===== src/rtl/qam16_pkg.sv =====
// Shared definitions for the 16-QAM modem: FSM states, Gray level codes and
// the per-axis decision slicer.
package qam16_pkg;

   typedef enum logic [0:0] {
      IDLE  = 1'b0,
      INTEG = 1'b1
   } state_e;

   localparam logic [1:0] LVL_P3 = 2'b10;
   localparam logic [1:0] LVL_P1 = 2'b11;
   localparam logic [1:0] LVL_M1 = 2'b01;
   localparam logic [1:0] LVL_M3 = 2'b00;

   // Zero and +thresh fall in the +1 region; -thresh falls in the -1 region.
   function automatic logic [1:0] slice_level(input logic signed [63:0] v,
                                              input logic signed [63:0] thresh);
      logic [1:0] lvl;
      if (v > thresh) begin
         lvl = LVL_P3;
      end else if (v >= 64'sd0) begin
         lvl = LVL_P1;
      end else if (v >= -thresh) begin
         lvl = LVL_M1;
      end else begin
         lvl = LVL_M3;
      end
      return lvl;
   endfunction

endpackage


===== src/rtl/qam16_demodulator_integrator.sv =====
// One multiply-accumulate-and-dump channel. The dump register keeps its
// value across a clear so a symbol already completed survives an abort.
module qam16_integrator
   import qam16_pkg::*;
#(
   parameter int ACC_W = 36
) (
   input  logic                    clk,
   input  logic                    rst,
   input  logic                    en,
   input  logic                    last,
   input  logic                    clear,
   input  logic signed [15:0]      sample,
   input  logic signed [15:0]      lo_ref,
   output logic signed [ACC_W-1:0] dump
);

   logic signed [31:0]      prod_s;
   logic signed [ACC_W-1:0] sum_s;
   logic signed [ACC_W-1:0] acc_r;

   assign prod_s = sample * lo_ref;
   assign sum_s  = acc_r + $signed({{(ACC_W-32){prod_s[31]}}, prod_s});

   // Accumulate one product per sample; on the last sample hand the sum to dump.
   always_ff @(posedge clk) begin
      if (rst) begin
         acc_r <= '0;
         dump  <= '0;
      end else if (clear) begin
         acc_r <= '0;
      end else if (en) begin
         if (last) begin
            dump  <= sum_s;
            acc_r <= '0;
         end else begin
            acc_r <= sum_s;
         end
      end else begin
         acc_r <= acc_r;
      end
   end

endmodule


===== src/rtl/qam16_demodulator.sv =====
// Coherent 16-QAM demodulator: I/Q integrate-and-dump over one LO period,
// then a Gray-coded four-level slicer per axis.
module qam16_demodulator
   import qam16_pkg::*;
#(
   parameter int                 SAMPLES_PER_SYM = 16,
   parameter logic signed [63:0] THRESH          = 64'sd1073741824
) (
   input  logic               clk,
   input  logic               rst,
   input  logic               start,
   input  logic signed [15:0] rx_sample,
   input  logic signed [15:0] sin,
   input  logic signed [15:0] cos,
   output logic [3:0]         symbol,
   output logic               sym_valid,
   output logic               busy
);

   localparam int ACC_W = 32 + $clog2(SAMPLES_PER_SYM);
   localparam int CNT_W = $clog2(SAMPLES_PER_SYM);
   localparam logic [CNT_W-1:0] CNT_LAST = CNT_W'(SAMPLES_PER_SYM - 1);
   localparam logic [0:0] ST_IDLE  = IDLE;
   localparam logic [0:0] ST_INTEG = INTEG;

   logic [0:0]              state_r;
   logic [CNT_W-1:0]        cnt_r;
   logic                    dump_pend_r;
   logic                    last_s;
   logic signed [ACC_W-1:0] dump_i_s;
   logic signed [ACC_W-1:0] dump_q_s;

   // The sample seen while IDLE with start high is already the first of a symbol.
   assign last_s = start && (cnt_r == CNT_LAST);
   assign busy   = (state_r == ST_INTEG);

   qam16_integrator #(.ACC_W(ACC_W)) u_int_i (
      .clk    (clk),
      .rst    (rst),
      .en     (start),
      .last   (last_s),
      .clear  (!start),
      .sample (rx_sample),
      .lo_ref (cos),
      .dump   (dump_i_s)
   );

   qam16_integrator #(.ACC_W(ACC_W)) u_int_q (
      .clk    (clk),
      .rst    (rst),
      .en     (start),
      .last   (last_s),
      .clear  (!start),
      .sample (rx_sample),
      .lo_ref (sin),
      .dump   (dump_q_s)
   );

   // State register: INTEG while start stays high.
   always_ff @(posedge clk) begin
      if (rst) begin
         state_r <= ST_IDLE;
      end else begin
         case (state_r)
            ST_IDLE:  state_r <= start ? ST_INTEG : ST_IDLE;
            ST_INTEG: state_r <= start ? ST_INTEG : ST_IDLE;
            default:  state_r <= ST_IDLE;
         endcase
      end
   end

   // Sample counter within the current symbol.
   always_ff @(posedge clk) begin
      if (rst) begin
         cnt_r <= '0;
      end else if (!start || last_s) begin
         cnt_r <= '0;
      end else begin
         cnt_r <= cnt_r + CNT_W'(1);
      end
   end

   // Slice the dumped sums one edge after they load.
   always_ff @(posedge clk) begin
      if (rst) begin
         dump_pend_r <= 1'b0;
         sym_valid   <= 1'b0;
         symbol      <= 4'b0000;
      end else begin
         dump_pend_r <= last_s;
         sym_valid   <= dump_pend_r;
         if (dump_pend_r) begin
            symbol <= {slice_level(64'(dump_i_s), THRESH),
                       slice_level(64'(dump_q_s), THRESH)};
         end else begin
            symbol <= symbol;
         end
      end
   end

endmodule


===== config.mk =====
export PLATFORM = ihp-sg13g2
export DESIGN_NAME = qam16_demodulator
export DESIGN_NICKNAME = d
export VERILOG_FILES = /design/src/rtl/qam16_pkg.sv /design/src/rtl/qam16_demodulator_integrator.sv /design/src/rtl/qam16_demodulator.sv
export SDC_FILE = /design/constraint.sdc
export NUM_CORES = 2
export LEC_CHECK = 0
export ABC_AREA = 1
export BUFFER_PORTS_ARGS = -buffer_cell sg13g2_buf_2
export CORE_MARGIN = 20
export CORE_UTILIZATION = 37
export CTS_BUF_LIST = sg13g2_buf_2 sg13g2_buf_4 sg13g2_buf_8
export CTS_CLUSTER_DIAMETER = 80
export CTS_CLUSTER_SIZE = 4
export DETAILED_ROUTE_END_ITERATION = 6
export MAX_ROUTING_LAYER = Metal4
export PLACE_DENSITY_LB_ADDON = 0.15
export SLEW_MARGIN = 25
export SYNTH_ARGS = -nofsm -noshare
export SYNTH_HDL_FRONTEND = slang
export SYNTH_HIERARCHICAL = 1
export SYNTH_SLANG_ARGS = --single-unit

===== constraint.sdc =====
create_clock -name clk -period 5.3 [get_ports clk]
set_clock_uncertainty 0.05 [all_clocks]
set_input_delay 0.795 -clock clk [delete_from_list [all_inputs] [get_ports clk]]
set_output_delay 0.795 -clock clk [all_outputs]
set_load 0.02 [all_outputs]

==> metrics.log <==
INFO  metric setup_tns = 0 ns
INFO  metric route.layer.metal2.wl = 61.8 mm
INFO  metric drive_above_1_share = 6.40%
INFO  metric cap_viol_max_count = 0
INFO  metric route.antenna.remaining_nets = 0
INFO  metric max_transition_margin = 70.2%
INFO  metric cts_tree = built
INFO  metric worst_skew_pair_later_pin_latency = 0.33 ns
INFO  metric netlist-cell-type-count = 35
INFO  metric yosys_warning_total = 5
INFO  metric post_cts.resized_instances = 0
INFO  metric grt_pass1_wl = 181 mm
INFO  metric wire_per_inst = 19.9 µm
INFO  metric post_synth_inst_count = 5389
INFO  metric violations_in_the_final_reports = max-fanout violations
INFO  metric critical_path.max_fanout = 8
INFO  metric clock_sink_count = 155
INFO  metric number_of_failing_hold_endpoints_at_the_final_stage = 0
INFO  metric combined_area_of_all_synthesized_cells = 60200 µm²
INFO  metric cts-buffers-inserted = 49
INFO  metric grt_start_max_net_pins = 17
INFO  metric first_pass_iters = 5
INFO  metric final_period_minus_worst_setup_slack = 4.75 ns
INFO  metric setup.worst_path.class = primary input to flop
INFO  metric taps = 0
INFO  metric drt_drc_violations_left = 0
INFO  metric h-tree-depth = 5
INFO  metric dr.max_layer_used = Metal4
INFO  metric startpoint_type = primary input
INFO  metric routabilityCongestion = 0.565
INFO  metric crit_path_end_kind = flop
INFO  metric grt_ovf = 0
INFO  metric clkSlewWorstSetupHoldPaths = 0.03 ns
INFO  metric synth_seq_area_share = 12.6%
INFO  metric synth_seq_cells = 155
INFO  metric layout.cells.most_common_list = 986 x sg13g2_nand2_1, 736 x sg13g2_xnor2_1, 576 x sg13g2_xor2_1
INFO  metric vias = 30270
INFO  metric initial_drt_markers = 951
INFO  metric post_drt_via_cell_ratio = 5.33
INFO  metric finalMaxSlewViolations = 0
INFO  metric rsz0062_at_grt = no
INFO  metric die_w = 443 µm
INFO  metric drv_fanout = 1
INFO  metric timing.hold.worst.class = flop to flop
INFO  metric metal3_length = 49.8 mm
INFO  metric cts.hold.buffers_added = 0
INFO  metric grt_usage = 10.2%
INFO  metric synth.top_cell.area_share = 17.8%
INFO  metric postCtsSetupRepairBufs = 0
INFO  metric finalNetCount = 5723
INFO  metric wl_metal4 = 1.45 mm
INFO  metric grt_antenna_before_repair = 0
INFO  metric vias_in_the_first_global_route = 30870
INFO  metric avg_cell_area_syn = 11.2 µm²
INFO  metric post-dp-hpwl = 98.4 mm
INFO  metric timing.final.setup_violations = 0
INFO  metric critical_path.most_common_cell = sg13g2_nand2_2
INFO  metric layout.cells.most_common = sg13g2_nand2_1
INFO  metric cts_root_buffer = sg13g2_buf_8
INFO  metric placementRows = 105
INFO  metric diodes = 0
INFO  metric cp.arrival = 4.90 ns
INFO  metric tightest_slew = 0.747 ns
INFO  metric fmaxAchievable = 210 MHz
INFO  metric clock_tree.buffer_depth = 3
INFO  metric worst_ep_required_time = 5.45 ns
INFO  metric run_status = complete, but fails checks
INFO  metric synth_area_leaders = sg13g2_xnor2_1 18%, sg13g2_xor2_1 14%, sg13g2_dfrbpq_1 13%, sg13g2_nand2_1 12%, sg13g2_a21oi_1 7.3%
INFO  metric postRouteWirelength = 113 mm
INFO  metric dieArea = 197000 µm²
INFO  metric initial_cell_density_of_the_core = 37.7%
INFO  metric pin_count = 57
INFO  metric yosysTopAreaCell = sg13g2_xnor2_1
INFO  metric cp_slowest_stage_delay = 0.24 ns
INFO  metric areaGrowthSynthToFinish = 2.36%
INFO  metric final.period_utilization = 89.6%
INFO  metric number_of_input_and_output_port_buffers_inserted = 56
INFO  metric die-height = 443 µm
INFO  metric critPathSlowestCell = sg13g2_buf_1
INFO  metric core = 160000 µm²
## cells by family after synthesis
group	after synthesis	synth area share (%)
AOI/OAI and AO/OA	888	14.3
xor gates and xnor gates	1312	31.6
buffers and inverters	773	10.6
DFF	155	12.6
other	3	0.0362
and+or+nand+nor	2258	30.8
## through the flow
| step | utilization (%) | instance area (µm²) | std cells | setup WS [ns] | hold WS, ns |
|---|---|---|---|---|---|
| 4_1_cts | 38.5 | 61600 | 5675 | 0.590 | 0.225 |
| 6_report | 38.5 | 61600 | 5675 | 0.549 | 0.225 |
| 2_1_floorplan | - | 61300 | 5541 | 1.07 | 0.194 |
| 3_3_place_gp | 37.8 | 60400 | 5621 | 0.358 | 0.210 |
| 3_5_place_dp | 37.8 | 60400 | 5621 | 0.224 | 0.211 |
| 5_1_grt | 38.5 | 61600 | 5675 | 0.0925 | 0.247 |
## final cells by class
type	instances	area, µm²
sequential	155	7590
multi-input combinational	4458	46200
clock buffer	49	1160
inverter	543	2990
clock inverter	5	27.2
tie	155	1120
timing repair buffer	310	2540
fill	10856	98200
## synth_stat cells (all sizes together)
library cell	count
nor2b	249
xor2	576
nor2	373
nor4	2
o21ai	248
nor3	32
nand3b	10
or2	37
a22oi	24
nand2	1121
dfrbpq	155
a21o	118
and2	133
nand4	2
a21oi	498
xnor2	736
nand2b	175
tiehi	3
inv	543
buf	230
nand3	124
## metal layers
metal / GRT usage (%) / vias to the layer above
Metal4: 0 / 0
Metal1: - / 17136
Metal5: - / -
Metal2: 17.8 / 12914
Metal3: 12.4 / 220
## flip-flops by register name, summed over array words and instances (netlist names)
signal and cells:
busy 1, cnt_r 4, dump_pend_r 1, sym_valid 1
symbol 4, u_int_i/acc_r 36, u_int_i/dump 36, u_int_q/acc_r 36
u_int_q/dump 36
## worst max-delay path, delay by kind of cell
family	cells	cell delay [ns]
buf+inv	3	0.50
compound gates	5	0.57
simple gates	37	2.74
xor+xnor	2	0.26
## path summary, 6_finish.rpt
check / start / end / slack (ns) / cells after the start
max: rx_sample[1] / u_int_q/acc_r[30] / 0.55 / 47
min: cnt_r[0] / cnt_r[0] / 0.23 / 1
max reg2reg: u_int_q/acc_r[3] / u_int_q/acc_r[30] / 1.36 / 44
min reg2reg: cnt_r[0] / cnt_r[0] / 0.23 / 1
Power is not shown: default switching activity piles up to over one toggle a cycle in this logic, so the estimate is an artifact.
